<file path="src/rtl/tmds_encoder_if.sv">
// Pixel-side bus of one TMDS channel encoder: video byte, control pair,
// data-enable strobe in; 10-bit TMDS symbol out.
`timescale 1ns/1ps

interface tmds_encoder_if;
    logic [7:0] VD;    // video data byte
    logic [1:0] CD;    // control bits {C1,C0}, meaningful while VDE=0
    logic       VDE;   // 1 = encode VD, 0 = emit control symbol
    logic [9:0] TMDS;  // encoded symbol, bit 0 serialised first

    // Pixel source side
    modport master (
        output VD,
        output CD,
        output VDE,
        input  TMDS
    );

    // Encoder side
    modport slave (
        input  VD,
        input  CD,
        input  VDE,
        output TMDS
    );
endinterface : tmds_encoder_if

</file>
<file path="src/rtl/tmds_encoder.sv">
// Single-channel DVI/TMDS 8b/10b encoder. Stage 1 transition-minimises the
// byte into q_m[8:0]; stage 2 picks the DC-balancing polarity from the
// running disparity and emits the 10-bit symbol. Two-cycle latency, one
// symbol per pixel clock.
`timescale 1ns/1ps

module tmds_encoder (
    input  logic           pixclk,
    input  logic           rst,
    tmds_encoder_if.slave  bus
);

    // Control-period symbols, indexed by {C1,C0}
    localparam logic [9:0] CTRL_00 = 10'b1101010100;
    localparam logic [9:0] CTRL_01 = 10'b0010101011;
    localparam logic [9:0] CTRL_10 = 10'b0101010100;
    localparam logic [9:0] CTRL_11 = 10'b1010101011;

    // Stage 1 state
    logic              vde_q;
    logic [1:0]        cd_q;
    logic [8:0]        qm_q;
    logic [8:0]        qm_d;

    // Stage 2 state
    logic [9:0]        tmds_q;
    logic [9:0]        tmds_d;
    logic signed [4:0] cnt_q;
    logic signed [4:0] cnt_d;

    // Intermediate terms
    logic [3:0]        vd_ones;
    logic              use_xnor;
    logic [3:0]        n1;
    logic [3:0]        n0;
    logic signed [4:0] diff;   // N1 - N0 of q_m[7:0]

    // Stage 1: choose XOR/XNOR chaining from the byte's ones count
    always_comb begin
        // NOTE: every output of a combinational block gets a value on every
        // path (defaults first), otherwise synthesis infers a latch.
        vd_ones = '0;
        qm_d    = '0;
        for (int i = 0; i < 8; i++) begin
            vd_ones = vd_ones + {3'b000, bus.VD[i]};
        end
        use_xnor = (vd_ones > 4'd4) || ((vd_ones == 4'd4) && !bus.VD[0]);
        qm_d[0]  = bus.VD[0];
        for (int i = 1; i < 8; i++) begin
            qm_d[i] = use_xnor ? ~(qm_d[i-1] ^ bus.VD[i]) : (qm_d[i-1] ^ bus.VD[i]);
        end
        qm_d[8] = ~use_xnor;
    end

    // Stage 2: pick symbol polarity and update running disparity
    always_comb begin
        n1 = '0;
        for (int i = 0; i < 8; i++) begin
            n1 = n1 + {3'b000, qm_q[i]};
        end
        n0     = 4'd8 - n1;
        diff   = $signed({1'b0, n1}) - $signed({1'b0, n0});
        tmds_d = CTRL_00;
        cnt_d  = cnt_q;

        if (!vde_q) begin
            // Blanking: fixed control symbol, disparity restarts at zero
            unique case (cd_q)
                2'b00:   tmds_d = CTRL_00;
                2'b01:   tmds_d = CTRL_01;
                2'b10:   tmds_d = CTRL_10;
                default: tmds_d = CTRL_11;
            endcase
            cnt_d = '0;
        end else if ((cnt_q == 5'sd0) || (n1 == n0)) begin
            // No bias to correct: q_m[8] alone decides the inversion
            tmds_d = {~qm_q[8], qm_q[8], qm_q[8] ? qm_q[7:0] : ~qm_q[7:0]};
            cnt_d  = qm_q[8] ? (cnt_q + diff) : (cnt_q - diff);
        end else if (((cnt_q > 5'sd0) && (n1 > n0)) || ((cnt_q < 5'sd0) && (n0 > n1))) begin
            // Data would push disparity further the same way: invert it
            tmds_d = {1'b1, qm_q[8], ~qm_q[7:0]};
            cnt_d  = cnt_q + (qm_q[8] ? 5'sd2 : 5'sd0) - diff;
        end else begin
            // Data already pulls disparity back towards zero: send as-is
            tmds_d = {1'b0, qm_q[8], qm_q[7:0]};
            cnt_d  = cnt_q - (qm_q[8] ? 5'sd0 : 5'sd2) + diff;
        end
    end

    // Pipeline registers: stage 1 capture and stage 2 symbol/disparity
    always_ff @(posedge pixclk or posedge rst) begin
        // NOTE: clocked state uses non-blocking (<=) so every register
        // samples pre-edge values regardless of statement order.
        if (rst) begin
            vde_q  <= 1'b0;
            cd_q   <= 2'b00;
            qm_q   <= '0;
            tmds_q <= CTRL_00;
            cnt_q  <= '0;
        end else begin
            vde_q  <= bus.VDE;
            cd_q   <= bus.CD;
            qm_q   <= qm_d;
            tmds_q <= tmds_d;
            cnt_q  <= cnt_d;
        end
    end

    assign bus.TMDS = tmds_q;

endmodule : tmds_encoder

</file>
<file path="src/flat_wrapper.sv">
// flat-port wrapper written by rule: the top's interface ports become plain ports
module tmds_encoder_flat 
  (pixclk, rst, bus_VD, bus_CD, bus_VDE, bus_TMDS);
  tmds_encoder_if bus_i ();
  input  logic pixclk;
  input  logic rst;
  input wire logic [$bits(bus_i.VD)-1:0] bus_VD;
  input wire logic [$bits(bus_i.CD)-1:0] bus_CD;
  input wire logic [$bits(bus_i.VDE)-1:0] bus_VDE;
  output wire logic [$bits(bus_i.TMDS)-1:0] bus_TMDS;
  assign bus_i.VD = bus_VD;
  assign bus_i.CD = bus_CD;
  assign bus_i.VDE = bus_VDE;
  assign bus_TMDS = bus_i.TMDS;
  tmds_encoder u_core (.pixclk(pixclk), .rst(rst), .bus(bus_i));
endmodule
</file>
<file path="config.mk">
export PLATFORM = asap7
export DESIGN_NAME = tmds_encoder_flat
export DESIGN_NICKNAME = d
export VERILOG_FILES = /design/src/rtl/tmds_encoder_if.sv /design/src/rtl/tmds_encoder.sv /design/src/flat_wrapper.sv
export SDC_FILE = /design/constraint.sdc
export NUM_CORES = 1
export LEC_CHECK = 0
export BUFFER_PORTS_ARGS = -buffer_cell BUFx2_ASAP7_75t_R
export CAP_MARGIN = 10
export CORE_MARGIN = 2
export CORE_UTILIZATION = 40
export CORNER = TC
export CTS_CLUSTER_DIAMETER = 25
export DETAILED_ROUTE_END_ITERATION = 6
export SLEW_MARGIN = 20
export SYNTH_ARGS = -nofsm -noshare
export SYNTH_HDL_FRONTEND = slang
export SYNTH_SLANG_ARGS = --single-unit
export TNS_END_PERCENT = 30
</file>
<file path="constraint.sdc">
# times in ps, capacitances in fF
create_clock -name pixclk -period 2210 [get_ports pixclk]
set_input_delay 110.5 -clock pixclk [delete_from_list [all_inputs] [get_ports pixclk]]
set_output_delay 110.5 -clock pixclk [all_outputs]
set_load 0.5 [all_outputs]
</file>
<file path="asap7_excerpts/config.mk">
# Excerpt of asap7/config.mk
# The design's config.mk overrides what is set with ?=.
export DONT_USE_CELLS          = *x1p*_ASAP7* *xp*_ASAP7*
export DONT_USE_CELLS          += SDF* ICG*
export MIN_ROUTING_LAYER       ?= M2
export MIN_CLK_ROUTING_LAYER   ?= M4
export MAX_ROUTING_LAYER       ?= M7
</file>
<file path="asap7_excerpts/tech.lef">
# Excerpt of asap7/lef/asap7_tech_1x_201209.lef
LAYER M1
  TYPE ROUTING ;
  DIRECTION VERTICAL ;
  PITCH 0.036 ;
  WIDTH 0.018 ;
END M1
LAYER M2
  TYPE ROUTING ;
  DIRECTION HORIZONTAL ;
  WIDTH 0.018 ;
  PITCH 0.045 0.036 ;
END M2
LAYER M3
  TYPE ROUTING ;
  DIRECTION VERTICAL ;
  PITCH 0.036 ;
  WIDTH 0.018 ;
END M3
LAYER M4
  TYPE ROUTING ;
  DIRECTION HORIZONTAL ;
  PITCH 0.048 ;
  WIDTH 0.024 ;
END M4
LAYER M5
  TYPE ROUTING ;
  DIRECTION VERTICAL ;
  PITCH 0.048 ;
  WIDTH 0.024 ;
END M5
LAYER M6
  TYPE ROUTING ;
  DIRECTION HORIZONTAL ;
  PITCH 0.064 ;
  WIDTH 0.032 ;
END M6
LAYER M7
  TYPE ROUTING ;
  DIRECTION VERTICAL ;
  PITCH 0.064 ;
  WIDTH 0.032 ;
  TYPE ROUTING ;
  DIRECTION VERTICAL ;
END M7
# Excerpt of asap7/lef/asap7sc7p5t_28_R_1x_220121a.lef
SITE asap7sc7p5t
  CLASS CORE ;
  SIZE 0.054 BY 0.270 ;
END asap7sc7p5t
</file>
<file path="asap7_excerpts/setRC.tcl">
# Excerpt of asap7/setRC.tcl
# Resistance in kohm and capacitance in fF, per um of wire. Final timing uses extracted values instead.
set_layer_rc -layer M2 -resistance 4.62311E-02 -capacitance 1.84542E-01
set_layer_rc -layer M3 -resistance 3.63251E-02 -capacitance 1.53955E-01
set_layer_rc -layer M4 -resistance 2.03083E-02 -capacitance 1.89434E-01
set_layer_rc -layer M5 -resistance 1.93005E-02 -capacitance 1.71593E-01
set_layer_rc -layer M6 -resistance 1.18619E-02 -capacitance 1.76146E-01
set_layer_rc -layer M7 -resistance 1.25311E-02 -capacitance 1.47030E-01
set_wire_rc -signal -resistance 3.23151E-02 -capacitance 1.73323E-01
set_wire_rc -clock -resistance 5.13971E-02 -capacitance 1.44549E-01
</file>
<file path="asap7_excerpts/cells.lib">
/* An excerpt, not the whole library; the values are those that the flow read. It holds, for a
   selection of cell families, the type with the most total area after synthesis of run 1. It also
   covers part of the worst setup path after synthesis of run 1. Delay tables are given for some
   arcs of that path, cut to the rows and columns near its slews and loads. Of an arc's conditions,
   only those that set its delay on the path are kept. The other tables are samples, cut to their
   first index points. All files have the units and conditions of the first. Everything else is left
   out. */
/* asap7/lib/NLDM/asap7sc7p5t_AO_RVT_TT_nldm_211120.lib.gz */
library (asap7sc7p5t_AO_RVT_TT_nldm_211120) {
  delay_model : table_lookup;
  capacitive_load_unit (1,ff);
  leakage_power_unit : "1pW";
  time_unit : "1ps";
  voltage_unit : "1V";
  nom_temperature : 25;
  nom_voltage : 0.7;
  operating_conditions (PVT_0P7V_25C) {
    process : 1;
    temperature : 25;
    voltage : 0.7;
  }
  lu_table_template (delay_template_7x7_x1) {
    variable_1 : input_net_transition;
    variable_2 : total_output_net_capacitance;
  }
  cell (AO22x1_ASAP7_75t_R) {
    area : 0.13122;
    pin (Y) {
      direction : output;
      function : "(A1 * A2) + (B1 * B2)";
      timing () {
        related_pin : "A2";
        timing_sense : positive_unate;
        timing_type : combinational;
        when : "(A1 * !B1 * B2)";
        cell_fall (delay_template_7x7_x1) {
          index_1 ("5, 10, 20");
          index_2 ("0.72, 1.44");
          values ( \
            "24.6323, 27.9206", \
            "25.9338, 29.2303", \
            "28.4602, 31.7514" \
          );
        }
      }
    }
    pin (A1) {
      direction : input;
      capacitance : 0.373286;
      rise_capacitance : 0.373286;
      fall_capacitance : 0.372736;
    }
    pin (A2) {
      direction : input;
      capacitance : 0.408576;
      rise_capacitance : 0.404259;
      fall_capacitance : 0.408576;
    }
    pin (B1) {
      direction : input;
      capacitance : 0.396932;
      rise_capacitance : 0.396932;
      fall_capacitance : 0.391589;
    }
    pin (B2) {
      direction : input;
      capacitance : 0.423442;
      rise_capacitance : 0.423442;
      fall_capacitance : 0.423239;
    }
  }
}
/* asap7/lib/NLDM/asap7sc7p5t_INVBUF_RVT_TT_nldm_220122.lib.gz */
library (asap7sc7p5t_INVBUF_RVT_TT_nldm_211120) {
  lu_table_template (delay_template_7x7_x1) {
    variable_1 : input_net_transition;
    variable_2 : total_output_net_capacitance;
  }
  cell (BUFx6f_ASAP7_75t_R) {
    area : 0.1458;
    pin (Y) {
      direction : output;
      function : "A";
      timing () {
        related_pin : "A";
        timing_sense : positive_unate;
        timing_type : combinational;
        cell_fall (delay_template_7x7_x1) {
          index_1 ("20, 40");
          index_2 ("2.88, 5.76, 11.52");
          values ( \
            "21.2604, 23.4789, 27.2467", \
            "27.2737, 29.6023, 33.501" \
          );
        }
      }
    }
    pin (A) {
      direction : input;
      capacitance : 1.20287;
      rise_capacitance : 1.20169;
      fall_capacitance : 1.20287;
    }
  }
  cell (INVx1_ASAP7_75t_R) {
    area : 0.04374;
    leakage_power () {
      value : 51.1588;
    }
    pin (Y) {
      direction : output;
      function : "!A";
      timing () {
        related_pin : "A";
        timing_sense : negative_unate;
        timing_type : combinational;
        cell_rise (delay_template_7x7_x1) {
          index_1 ("20, 40, 80");
          index_2 ("1.44, 2.88, 5.76");
          values ( \
            "15.2686, 21.1646, 32.4575", \
            "20.6986, 28.2361, 39.9619", \
            "28.1233, 38.7407, 54.3196" \
          );
        }
      }
    }
    pin (A) {
      direction : input;
      capacitance : 0.619928;
      rise_capacitance : 0.619928;
      fall_capacitance : 0.619647;
    }
  }
}
/* asap7/lib/NLDM/asap7sc7p5t_SEQ_RVT_TT_nldm_220123.lib */
library (asap7sc7p5t_SEQ_RVT_TT_nldm_220123) {
  lu_table_template (delay_template_7x7) {
    variable_1 : input_net_transition;
    variable_2 : total_output_net_capacitance;
  }
  power_lut_template (passive_power_template_7x1) {
    variable_1 : input_transition_time;
  }
  cell (DFFASRHQNx1_ASAP7_75t_R) {
    area : 0.37908;
    leakage_power () {
      value : 288.555;
    }
    pin (QN) {
      direction : output;
      function : "IQN";
      timing () {
        related_pin : "CLK";
        timing_sense : non_unate;
        timing_type : rising_edge;
        cell_fall (delay_template_7x7) {
          index_1 ("5, 10, 20");
          index_2 ("0.72, 1.44");
          values ( \
            "52.3163, 58.133", \
            "54.0278, 59.8579", \
            "57.3852, 63.2169" \
          );
        }
      }
    }
    pin (CLK) {
      direction : input;
      capacitance : 0.462899;
      rise_capacitance : 0.462899;
      fall_capacitance : 0.461096;
      internal_power () {
        when : "(!D * !RESETN * !SETN * !QN)";
        rise_power (passive_power_template_7x1) {
          index_1 ("5, 10, 20");
          values ( \
            "0.267014, 0.264108, 0.259228" \
          );
        }
      }
    }
    pin (D) {
      direction : input;
      capacitance : 0.561679;
      rise_capacitance : 0.561679;
      fall_capacitance : 0.558755;
    }
    pin (RESETN) {
      direction : input;
      capacitance : 0.73979;
      rise_capacitance : 0.73979;
      fall_capacitance : 0.737324;
    }
    pin (SETN) {
      direction : input;
      capacitance : 1.07945;
      rise_capacitance : 1.07724;
      fall_capacitance : 1.07945;
    }
    ff (IQN,IQNN) {
      clear : "!SETN";
      clocked_on : "CLK";
      next_state : "!D";
      preset : "!RESETN";
    }
  }
}
/* asap7/lib/NLDM/asap7sc7p5t_SIMPLE_RVT_TT_nldm_211120.lib.gz */
library (asap7sc7p5t_SIMPLE_RVT_TT_nldm_211120) {
  lu_table_template (delay_template_7x7_x1) {
    variable_1 : input_net_transition;
    variable_2 : total_output_net_capacitance;
  }
  cell (AND5x1_ASAP7_75t_R) {
    area : 0.11664;
    pin (Y) {
      direction : output;
      function : "(A * B * C * D * E)";
      timing () {
        related_pin : "B";
        timing_sense : positive_unate;
        timing_type : combinational;
        cell_fall (delay_template_7x7_x1) {
          index_1 ("40, 80, 160");
          index_2 ("5.76, 11.52, 23.04");
          values ( \
            "48.345, 67.0876, 104.468", \
            "57.7204, 76.5729, 113.936", \
            "70.7654, 89.5837, 127.173" \
          );
        }
      }
    }
    pin (A) {
      direction : input;
      capacitance : 0.515454;
      rise_capacitance : 0.513543;
      fall_capacitance : 0.515454;
    }
    pin (B) {
      direction : input;
      capacitance : 0.467662;
      rise_capacitance : 0.467662;
      fall_capacitance : 0.45698;
    }
    pin (C) {
      direction : input;
      capacitance : 0.466734;
      rise_capacitance : 0.466734;
      fall_capacitance : 0.454886;
    }
    pin (D) {
      direction : input;
      capacitance : 0.468173;
      rise_capacitance : 0.468173;
      fall_capacitance : 0.455267;
    }
    pin (E) {
      direction : input;
      capacitance : 0.505024;
      rise_capacitance : 0.505024;
      fall_capacitance : 0.491115;
    }
  }
  cell (FAx1_ASAP7_75t_R) {
    area : 0.20412;
    leakage_power () {
      value : 212.189;
    }
    pin (CON) {
      direction : output;
      function : "(!A * !B) + (!A * !CI) + (!B * !CI)";
      timing () {
        related_pin : "CI";
        timing_sense : negative_unate;
        timing_type : combinational;
        when : "(!A * B)";
        cell_rise (delay_template_7x7_x1) {
          index_1 ("10, 20, 40, 80, 160, 320");
          index_2 ("1.44, 2.88, 5.76");
          values ( \
            "25.8776, 37.3081, 60.1437", \
            "28.9828, 40.3977, 63.193", \
            "35.5839, 47.0042, 69.6555", \
            "46.6601, 60.2238, 83.0802", \
            "61.5532, 79.7082, 108.747", \
            "81.5754, 105.874, 144.815" \
          );
        }
      }
    }
    pin (SN) {
      direction : output;
      function : "(A * B * !CI) + (A * !B * CI) + (!A * B * CI) + (!A * !B * !CI)";
    }
    pin (A) {
      direction : input;
      capacitance : 1.82696;
      rise_capacitance : 1.82329;
      fall_capacitance : 1.82696;
    }
    pin (B) {
      direction : input;
      capacitance : 1.99671;
      rise_capacitance : 1.99586;
      fall_capacitance : 1.99671;
    }
    pin (CI) {
      direction : input;
      capacitance : 1.49446;
      rise_capacitance : 1.4923;
      fall_capacitance : 1.49446;
    }
  }
  cell (XNOR2x2_ASAP7_75t_R) {
    area : 0.16038;
    leakage_power () {
      value : 236.537;
    }
    pin (Y) {
      direction : output;
      function : "(A * B) + (!A * !B)";
    }
    pin (A) {
      direction : input;
      capacitance : 0.972655;
      rise_capacitance : 0.968393;
      fall_capacitance : 0.972655;
    }
    pin (B) {
      direction : input;
      capacitance : 0.940348;
      rise_capacitance : 0.940348;
      fall_capacitance : 0.83577;
    }
  }
}
</file>
* After elaboration in Yosys (flattened, before gate mapping) *
Cells that the tools add are included.

word-level totals
  bits in registers = 27
  bits in latches = 0
  memory bits (writable) = 0
  bits in read-only memories = 0
  output and inout bits = 10
  logic and storage cells = 80
  memories = 0

cells by class
  add/subtract/negate cells = 22
  multiply operators = 0
  divide/modulo/power cells = 0
  order comparisons = 5
  equal/unequal tests = 4
  shift operators = 0
  mux-type cells = 18
  bitwise logic cells = 17
  reduce and logical (&&, ||, !) cells = 9

operators by type and width
  operator             number
  $add 4x1->4          12
  $mux 10              3
  $pmux 10 s3          1
  $mux 5               4
  $add 5x5->5          3
  $sub 5x5->5          3
  $not 1->1            9
  $gt 4x4->1           2
  $mux 8               1
  $not 8->8            1
  $mux 1               7
  $xor 1x1->1          7
  $gt 5x1->1 const B   1
  $logic_not 5->1      1
  $lt 5x1->1 const B   1
  $sub 4x4->5          1
  $add 1x1->2          2
  $eq 4x3->1 const B   1
  $eq 4x4->1           1
  $gt 4x3->1 const B   1
  $mux 2               2
  $sub 4x4->4 const A  1
  $logic_and 1x1->1    3
  $logic_or 1x1->1     3
  other kinds (4)      4

* Depth between registers and ports, before layout *
Gate-level depths: netlist of run 1.

  word-level depth = 29
  gate-level depth with buffers = 20

* Worst setup path before layout of run 1 *
OpenSTA, ideal clock, no wires.

  path kind = reg-to-reg
  start point = register u_core.qm_q[0]
  end point = register u_core.cnt_q[4]
  library setup time = 21.5 ps
  arrival = 775.1 ps
  required time = 2,188.5 ps
  slack = 1,413.3 ps
  stages on the path, launching flop included = 16
  clock period less this slack = 796.7 ps
  path through = DFFASRHQNx1 > BUFx6f > XOR2x2 > FAx1 > INVx1 > FAx1 > INVx1 > FAx1 > FAx1 > FAx1 > FAx1 > AND5x1 > AO21x1 > AO22x1 > AOI221x1 > AO32x1

between the ends
  longest elaborated chain between the ends = 14

RTL lines
  item                                                 RTL line             text
  start: declaration                                   tmds_encoder.sv:22   logic [8:0] qm_q;
  start signal: assignment                             tmds_encoder.sv:103  qm_q <= qm_d;
  $add 1x1->2 *                                        tmds_encoder.sv:59   n1 = n1 + {3'b000, qm_q[i]};
  $add 4x1->4 * (6 in a row)                           tmds_encoder.sv:59
  branches (longest 5 deep; another with $sub 4x4->5)  n/a
  $mux 5 *                                             tmds_encoder.sv:75   end else if ((cnt_q == 5'sd0) || (n1 == n0)) begin
  $mux 5 *                                             tmds_encoder.sv:66   if (!vde_q) begin
  net u_core.cnt_d[4]                                  tmds_encoder.sv:29   logic signed [4:0] cnt_d;
  end signal: assignment                               tmds_encoder.sv:105  cnt_q <= cnt_d;
  end: declaration                                     tmds_encoder.sv:28   logic signed [4:0] cnt_q;

Mark *: on every way through the listed nets, which the timed path passes.

* Worst setup path after layout of run 1 *
  start point = register u_core.qm_q[1]
  end point = register u_core.cnt_q[4]

Same word-level chain as after synthesis.

* Cells and area after synthesis of run 1, for the excerpt's cell types *
instances and area
  cell type                      number  area (µm²)
  DFFASRHQNx1                    27      10.235
  FAx1                           13      2.654
  XNOR2x2                        12      1.925
  INVx1                          40      1.750
  BUFx6f                         3       0.437
  AO22x1                         3       0.394
  AND5x1                         2       0.233
  types not in the excerpt (30)  138     15.134
  all cells                      238     32.761

* Worst setup path after synthesis of run 1, arc by arc *
OpenSTA, ideal clock, no wires.

start of the path
  path kind = reg-to-reg
  launch clock arrival = 0.0 ps

arc by arc
  cell type    arc        transitions   input transition (ps)  fanout  load (fF)  cell delay (ps)  output arrival (ps)
  DFFASRHQNx1  CLK -> QN  rise -> fall  0.0                    1       1.20       54.5             54.5
  BUFx6f       A -> Y     fall -> fall  25.6                   8       6.18       25.5             80.0
  XOR2x2       A -> Y     fall -> fall  12.1                   1       1.49       28.4             108.3
  FAx1         CI -> CON  fall -> rise  12.1                   4       3.73       44.7             153.0
  FAx1         CON -> SN  rise -> fall  83.4                   1       0.62       23.2             176.2
  INVx1        A -> Y     fall -> rise  29.6                   1       1.49       18.1             194.3
  FAx1         CI -> SN   rise -> fall  20.9                   1       0.62       39.3             233.6
  INVx1        A -> Y     fall -> rise  25.6                   1       1.49       17.0             250.6
  FAx1         CI -> SN   rise -> rise  19.8                   8       6.06       133.8            384.4
  FAx1         CI -> SN   rise -> fall  168.3                  3       4.46       157.0            541.4
  FAx1         CI -> CON  fall -> rise  117.5                  1       2.00       59.7             601.1
  FAx1         B -> CON   rise -> fall  77.9                   4       2.87       51.0             652.1
  AND5x1       B -> Y     fall -> fall  59.7                   1       0.57       36.0             688.2
  AO21x1       B -> Y     fall -> fall  8.5                    1       0.41       20.4             708.5
  AO22x1       A2 -> Y    fall -> fall  8.2                    1       0.84       26.0             734.5
  AOI221x1     A2 -> Y    fall -> rise  12.3                   1       0.44       14.8             749.3
  AO32x1       B1 -> Y    rise -> rise  17.4                   1       0.56       25.8             775.1

end of the path
  arrival = 775.1 ps
  required time = 2,188.5 ps
  slack = 1,413.3 ps

==> summary.txt, run 1 <==
Min path
  – HP Class: in -> reg

Timing
  – Clock skew: 6.80 ps
  – RSZ-0062 raised after global routing: false
  – Setup Total Neg Slack: 0 ps
  – FMAX: 1.08 GHz
  – Final Hold Viols: 0
  – Fin worst setup slack: 1284 ps
  – Worst Tran Pin Value: 213 ps
  – Max Slew Vio Count: 0
  – Post-layout minimum cycle time: 926 ps
  – Headroom to the max-slew limit: 0.333
  – Final period utilization: 0.419
  – Final setup viols: 0

Logic synthesis
  – Cells after synthesis: 238
  – Post-synthesis register bit count: 27
  – Post-synth top area share: 0.312
  – Syn_area_per_cell: 0.138 µm²
  – Post-synth top flop: DFFASRHQNx1
  – FFs w/ async S/R, synth: 1.00
  – Yosys warns: 1
  – Synth top area cells: DFFASRHQNx1 (31%), FAx1 (8.1%), XNOR2x2 (5.9%)
  – Largest area contributor in the synthesized netlist: DFFASRHQNx1
  – Sequential share of the synthesized area: 0.312
  – Synthesized area: 32.8 µm²
  – Synth unique cells: 37

GRT
  – Pin count of the biggest net entering global routing: 28
  – GRT Overall Usage: 0.0422
  – GRT overflow: 0
  – Vias in the first global route: 1995
  – First-pass GRT wire length: 961 µm

Setup path
  – Crit Path Class: reg -> reg
  – Critical Path Fanout Max: 8
  – Req. time, crit path: 2249 ps
  – Startpoint Class: flop
  – Critical Path AT: 965 ps
  – Crit path capture type: flop

Floorplanning
  – Initial Utilization: 0.423
  – Core region area: 77.4 µm²
  – Die footprint: 170 µm²
  – # IOs: 23
  – Die height: 13.1 µm
  – Die span in x: 13.1 µm
  – Standard-cell rows: 32

Route
  – # DRC: 0
  – Drt via density: 6.31
  – Initial drt markers: 89
  – WL final: 572 µm
  – First-pass iteration count of the detailed router: 4
  – DR vias: 2184
  – ANT nets after route: 0
  – Drt wl/cell: 1.65 µm

Clocking
  – Clk buf depth: 2
  – H-tree Lvls: 1
  – Root Driver: BUFx2
  – Post-CTS Setup Repair Bufs: 0
  – CTS Buf Count: 3
  – Resized cells post-CTS: 0
  – Clock sinks: 27
  – CTS tree: done
  – Hold Buf Count CTS: 0
  – Clk slew on worst S/H paths: 51 ps
  – Worst skew pair latency: 55 ps

Cells and area
  – Multi-input combinational cell area: 19.8 µm²
  – Fill count: 423
  – Layout Cells excl Fill: 346
  – Sequential standard cell area: 10.2 µm²
  – Fin util: 0.478
  – Area Overhead vs Synth: 13.0%
  – Share of post-route cells with drive strength above 1: 0.348
  – Diodes inserted: 0
  – NumNets Final: 309

Placed design
  – GPL Wtd Cong: 0.596
  – DP Worst Slack: 1297 ps
  – Final HPWL DP: 450 µm
  – Port Buffers: 22
  – Placed Cells incl. Taps: 340

Flow run
  – Max-cap violations: 0

Run status
  – Status: finished clean
==> final timing paths <==
kind                            startpoint                 end  slack [ps]  depth (start not counted)
max                         u_core.qm_q[1]     u_core.cnt_q[4]        1284                         14
max in group asynchronous              rst  u_core.bus.TMDS[2]        2079                          3
min reg2reg                u_core.cnt_q[0]     u_core.cnt_q[0]          57                          1
min in group asynchronous              rst  u_core.bus.TMDS[0]          58                          2
min                                bus_VDE        u_core.vde_q          47                          1
max reg2reg                 u_core.qm_q[1]     u_core.cnt_q[4]        1284                         14
==> cells by family after synthesis <==
kind of cell | after synthesis | synth area share
adder cells (fa/ha/maj) | 14 | 0.0850
AND/OR/NAND/NOR | 58 | 0.173
XOR/XNOR | 20 | 0.0979
AO/OA/AOI/OAI | 68 | 0.248
flip-flops | 27 | 0.312
buffers and inverters | 50 | 0.0828
other | 1 | 0.00134
==> synth_stat cells, drive strengths merged (4+ instances only) <==
master and count:
NOR2 15, FA 13, XOR2 8, AO221 9
OAI21 9, NOR3 5, AND2 15, AO21 9
INV 40, DFFASRHQN 27, OA211 14, OA21 13
NAND2 6, XNOR2 12, AND3 4, BUF 10
==> cell usage in the layout (no fill, tap or decap), types with 2 or more instances in the layout <==
cell type,synthesis,routed
AND3x1,4,4
BUFx6f,3,2
OR2x2,3,3
AO21x1,8,8
NOR2x1,15,15
NAND2x1,6,6
AND2x2,15,15
OA21x2,13,13
AOI21x1,3,3
XOR2x2,8,8
XNOR2x2,12,12
OR4x1,2,2
DFFASRHQNx1,27,27
AO22x1,3,3
FAx1,13,13
OA22x2,2,2
OAI21x1,9,9
NOR3x1,5,5
AND5x1,2,2
BUFx2,6,25
AO221x1,9,9
AOI211x1,2,2
OR3x1,2,2
TIEHIx1,1,27
INVx1,40,40
OA211x2,14,14
==> worst max-delay path, cell delays in order (launching register included) <==
cell	delay, ps
DFFASRHQNx1	96
XOR2x2	49
FAx1	61
INVx1	18
FAx1	88
INVx1	20
FAx1	152
FAx1	174
FAx1	66
FAx1	55
AND5x1	38
AO21x1	21
AO22x1	27
AOI221x1	17
AO32x1	29
==> area by class of cell <==
type / count / area share
inverters: 40 / 0.0472
tie cells: 27 / 0.0319
clock inverters: 1 / 0.00315
clock buffers: 3 / 0.00591
well taps: 64 / 0.0504
repair buffers: 24 / 0.0512
multi-input cells: 160 / 0.534
flip-flops and latches: 27 / 0.276
==> metrics by stage <==
stage / hold slack, ps / cell area [µm²]
floorplan: 52.6 / 33.9
global placement: 56.9 / 36.4
detailed placement: 57.9 / 36.4
CTS: 44.2 / 36.7
global route: 41.9 / 37.0
finish: 46.8 / 37.0
==> state kept, by name, summed over array words and instances (netlist names) <==
name             cells
u_core.vde_q         1
u_core.cnt_q         5
u_core.cd_q          2
u_core.bus.TMDS     10
u_core.qm_q          9
==> layer usage <==
layer	GRT usage	part of all wire	routed length (µm)	up-vias
M1	-	-	-	838
M2	0.0972	0.38	216	1220
M3	0.0841	0.50	285	116
M4	0.0159	0.11	62	10
M5	0.00752	0.016	9	0
M6	0	0	0	0
M7	0	0	0	-
Power of run 1 is not shown: default switching activity piles up to over one toggle a cycle in this logic, so the estimate is an artifact.
==> run 2, diff against run 1 <==
clock period = 840 ps   (was 2210 ps; I/O delays follow)
==> summary.txt, run 2 (synthesized netlist as in run 1, its figures left out) <==
Min path
  – Hold_sp: bus_VD[0]
  – HP Class: in -> reg
  – Hold Path Sink: u_core.qm_q[0]
  – Hold depth: 2

Run status
  – Status: finished clean

GRT
  – GR M2 Demand/Resource: 0.0940
  – First-pass GRT wire length: 961 µm
  – Vias in the first global route: 2049
  – GR Layer Usage M4: 0.0135
  – GRT Overall Usage: 0.0422
  – M3 usage: 0.0886
  – Busiest layer in global routing: M2
  – Pin count of the biggest net entering global routing: 28
  – GRT overflow: 0

Route
  – Drt via density: 6.17
  – M2 Routed Length: 227 µm
  – First-pass iteration count of the detailed router: 4
  – Initial drt markers: 67
  – M4 routed WL: 48 µm
  – M3 wire length: 289 µm
  – Drt wl/cell: 1.61 µm
  – # DRC: 0
  – DR vias: 2202
  – ANT nets after route: 0
  – WL final: 573 µm

Clocking
  – CTS tree: done
  – CTS Buf Count: 3
  – Clk buf depth: 2
  – Root Driver: BUFx2
  – Clk slew on worst S/H paths: 53 ps
  – H-tree Lvls: 1
  – Worst skew pair latency: 55 ps
  – Resized cells post-CTS: 0
  – Clock sinks: 27

Setup path
  – Delay of the slowest critical-path stage: 132 ps
  – Critical Path Fanout Max: 6
  – Slowest CP cell: FAx1
  – Reg2reg start: u_core.qm_q[4]
  – Critical-path cell list: INVx1 -> FAx1 -> INVx1 -> FAx1 -> INVx1 -> FAx1 -> FAx1 -> FAx1 -> FAx1 -> AND5x1 -> AO21x1 -> AO22x1 -> AOI221x1 -> AO32x1
  – Startpoint Class: flop
  – Req. time, crit path: 880 ps
  – Reg2reg path depth: 14
  – Most Frequent Cell on Critical Path: FAx1
  – Crit Path Class: reg -> reg
  – RR Endpoint: u_core.cnt_q[4]
  – Crit path capture type: flop
  – Buf/Inv on CP: 3
  – Critical Path Stages: 14
  – CP delay by family, top: adder cells
  – Worst R2R Setup Slack: 46 ps
  – Critical Path AT: 833 ps

Floorplanning
  – Standard-cell rows: 32
  – Die footprint: 170 µm²
  – Initial Utilization: 0.423
  – Die span in x: 13.1 µm
  – Die height: 13.1 µm
  – Core region area: 77.4 µm²
  – # IOs: 23

Cells and area
  – Commonest non-fill, non-tap cell in the layout: INVx1
  – Area Overhead vs Synth: 15.6%
  – Fill count: 415
  – Diodes inserted: 0
  – Number of flip-flops in the largest register: 10
  – Fin util: 0.489
  – Share of post-route cells with drive strength above 1: 0.372
  – NumNets Final: 320
  – Commonest non-fill, non-tap cells in the layout: INVx1 (40), BUFx2 (33), DFFASRHQNx1 (27), TIEHIx1 (27)

Placed design
  – Final HPWL DP: 458 µm
  – Port Buffers: 22
  – GPL Wtd Cong: 0.585

Timing
  – Final hold slack: 2.00 ps
  – Worst Tran Pin Value: 190 ps
  – Headroom to the max-slew limit: 0.405
  – Final Hold Viols: 0
  – Clock skew: 6.60 ps
  – Post-layout minimum cycle time: 794 ps
  – Final period utilization: 0.945
  – Final setup viols: 0
  – RSZ-0062 raised after global routing: false
  – FMAX: 1.26 GHz
  – Setup Total Neg Slack: 0 ps
  – Max Slew Vio Count: 0

Flow run
  – Max-cap violations: 0
## run 2: how the worst max path moves through the flow
stage | start | endpoint | slack [ps]
5_1_grt | u_core.qm_q[4] | u_core.cnt_q[4] | 8
3_3_place_gp | u_core.qm_q[4] | u_core.cnt_q[4] | 61
6_report | u_core.qm_q[4] | u_core.cnt_q[4] | 46
4_1_cts | u_core.qm_q[4] | u_core.cnt_q[4] | 42
2_1_floorplan | u_core.qm_q[0] | u_core.cnt_q[4] | 43
3_5_place_dp | u_core.qm_q[4] | u_core.cnt_q[4] | 51
## run 2: repair_timing
item / in CTS / in global routing
setup buffers: 0 / 0
hold endpoints to repair: 4 / 6
hold buffers: 7 / 1
## run 2: layer usage
layer  up-vias  part of all wire
M3          98              0.50
M2        1233              0.40
M1         861                 -
M7           -                 0
M4          10             0.084
M5           0             0.012
M6           0                 0
## run 2: metrics by stage
stage | cell area, µm² | setup WS, ps | std cells
after floorplan | 33.9 | 43.3 | 264
after global placement | 36.7 | 61.2 | 343
after CTS | 37.5 | 42.3 | 354
after detailed placement | 36.7 | 50.8 | 343
after global routing | 37.9 | 8.26 | 357
final | 37.9 | 46.2 | 357
## run 2: layout make-up
type,instances,area (µm²),area share
repair buffers,35,2.74,0.0724
tie cells,27,1.18,0.0312
multi-input cells,160,19.8,0.522
flip-flops and latches,27,10.2,0.270
clock inverters,1,0.117,0.00308
clock buffers,3,0.219,0.00577
well taps,64,1.87,0.0493
inverters,40,1.75,0.0462
Power of run 2 is left out for the same reason.
==> run 3, diff against run 2 <==
ABC_AREA = 1   (was not set)
CORE_ASPECT_RATIO = 1.4   (was not set)
clock period = 666 ps   (was 840 ps; I/O delays follow)
==> summary.txt, run 3 <==
Route
  – Drt via density: 5.21
  – ANT nets after route: 0
  – WL final: 509 µm
  – # DRC: 0
  – Initial drt markers: 29
  – DR vias: 1989
  – First-pass iteration count of the detailed router: 2
  – Drt wl/cell: 1.33 µm

Cells and area
  – NumNets Final: 333
  – Number of flip-flops in the largest register: 10
  – Area Overhead vs Synth: 19.6%
  – Commonest non-fill, non-tap cells in the layout: INVx1 (53), BUFx2 (35), DFFASRHQNx1 (27), TIEHIx1 (27), OAI21x1 (26)
  – Diodes inserted: 0
  – Layout Cells excl Fill: 382
  – Commonest non-fill, non-tap cell in the layout: INVx1
  – Share of post-route cells with drive strength above 1: 0.297

Timing
  – Final setup viols: 0
  – Final hold slack: 4.75 ps
  – Setup Total Neg Slack: 0 ps
  – Max Slew Vio Count: 0
  – Headroom to the max-slew limit: 0.612
  – Fin worst setup slack: 39.6 ps
  – Worst Tran Pin Value: 124 ps
  – Final period utilization: 0.940
  – FMAX: 1.60 GHz
  – Post-layout minimum cycle time: 626 ps
  – Final Hold Viols: 0
  – RSZ-0062 raised after global routing: false
  – Clock skew: 5.45 ps

GRT
  – GRT Overall Usage: 0.0391
  – First-pass GRT wire length: 884 µm
  – GRT overflow: 0
  – Pin count of the biggest net entering global routing: 28
  – Vias in the first global route: 1954

Logic synthesis
  – Synthesized area: 32.0 µm²
  – Synth unique cells: 26
  – Adder-cell share of the synthesized area: 0.0870
  – Post-synthesis compound-gate area fraction: 0.207
  – Cells after synthesis: 237
  – Largest family of logic cells by synthesized area: compound AO/OA/AOI/OAI gates
  – Top post-synthesis cells by count: INVx1 (53), DFFASRHQNx1 (27), OAI21x1 (26)
  – Post-synth top area share: 0.320
  – Count leader, synth: INVx1
  – Post-synthesis register bit count: 27
  – Post-synth top flop: DFFASRHQNx1
  – FFs w/ async S/R, synth: 1.00
  – XOR/XNOR share of the synthesized area: 0.115
  – Largest area contributor in the synthesized netlist: DFFASRHQNx1
  – Syn_area_per_cell: 0.135 µm²
  – Yosys warns: 1
  – Synth top area cells: DFFASRHQNx1 (32%), XOR2x2 (11%), OAI21x1 (9.5%)
  – Sequential share of the synthesized area: 0.320
  – Post-synthesis simple-gate area fraction: 0.164

Clocking
  – Clk buf depth: 2
  – CTS tree: done
  – Resized cells post-CTS: 0
  – H-tree Lvls: 1
  – Clk slew on worst S/H paths: 48 ps
  – Clock sinks: 27
  – CTS Buf Count: 3
  – Root Driver: BUFx2
  – Worst skew pair latency: 53 ps

Floorplanning
  – Standard-cell rows: 38
  – # IOs: 23
  – Die height: 14.6 µm
  – Die span in x: 11.6 µm
  – Core region area: 77.0 µm²
  – Die footprint: 169 µm²
  – Initial Utilization: 0.416

Setup path
  – Req. time, crit path: 703 ps
  – Critical Path AT: 664 ps
  – Critical Path Fanout Max: 8
  – Crit path capture type: flop
  – Startpoint Class: flop
  – Crit Path Class: reg -> reg

Placed design
  – Final HPWL DP: 456 µm
  – DP Worst Slack: -50.9 ps
  – Placed Cells incl. Taps: 362
  – Port Buffers: 22
  – GPL Wtd Cong: 0.565

Flow run
  – Max-cap violations: 0

Min path
  – HP Class: in -> reg

Run status
  – Status: finished clean
## run 3: worst paths after layout
| kind | from | endpoint | slack [ps] | cells after the start |
|---|---|---|---|---|
| worst max-delay path | u_core.qm_q[1] | u_core.bus.TMDS[7] | 40 | 14 |
| worst min-delay path | bus_VDE | u_core.vde_q | 5 | 3 |
| worst max register to register | u_core.qm_q[1] | u_core.bus.TMDS[7] | 40 | 14 |
| worst min register to register | u_core.cnt_q[0] | u_core.cnt_q[0] | 56 | 1 |
| max in group asynchronous | rst | u_core.bus.TMDS[8] | 575 | 5 |
| min in group asynchronous | rst | u_core.vde_q | 16 | 4 |
## run 3: worst max-delay path: stages, from the launching register on
cell and delay, ps:
DFFASRHQNx1 72, XOR2x2 42, FAx1 58, INVx1 18
FAx1 77, INVx1 19, FAx1 84, BUFx3 35
INVx1 19, AOI21x1 34, NAND2x1 23, AOI21x1 51
NOR2x1 39, AND3x1 25, NOR2x1 10
## run 3: layer usage
metal  share of wire  GRT usage  wire [µm]  up-vias
M7                 0          0          0        -
M6                 0          0          0        0
M5             0.039     0.0147         20        0
M4             0.049     0.0112         25       17
M3              0.61     0.0967        310       60
M2              0.30     0.0649        152     1110
M1                 -          -          -      802
## run 3: final cells by class
| type | count | area (µm²) |
|---|---|---|
| well taps | 76 | 2.22 |
| fillers | 424 | 38.7 |
| tie cells | 27 | 1.18 |
| clock inverters | 1 | 0.0875 |
| multi-input cells | 148 | 18.3 |
| clock buffers | 3 | 0.219 |
| inverters | 55 | 2.43 |
| repair buffers | 45 | 3.59 |
| flip-flops and latches | 27 | 10.2 |
## run 3: cell families after synthesis
family / after synthesis
buf+inv: 61
simple gates: 54
other cells: 1
flops: 27
compound gates: 57
xor+xnor: 23
fa+ha+maj: 14
## run 3: per-stage QoR
step,cell area [µm²],utilization
finish,38.3,0.497
global route,38.3,0.497
CTS,37.6,0.488
detailed placement,36.6,0.476
global placement,36.6,0.476
floorplan,33.2,-
## run 3: what timing repair did
item	in CTS	in global routing
setup buffers	1	3
pin swaps	1	1
hold buffers	8	2
endpoints found under the setup margin	3	11
hold endpoints to repair	4	4
Power of run 3 is left out for the same reason.
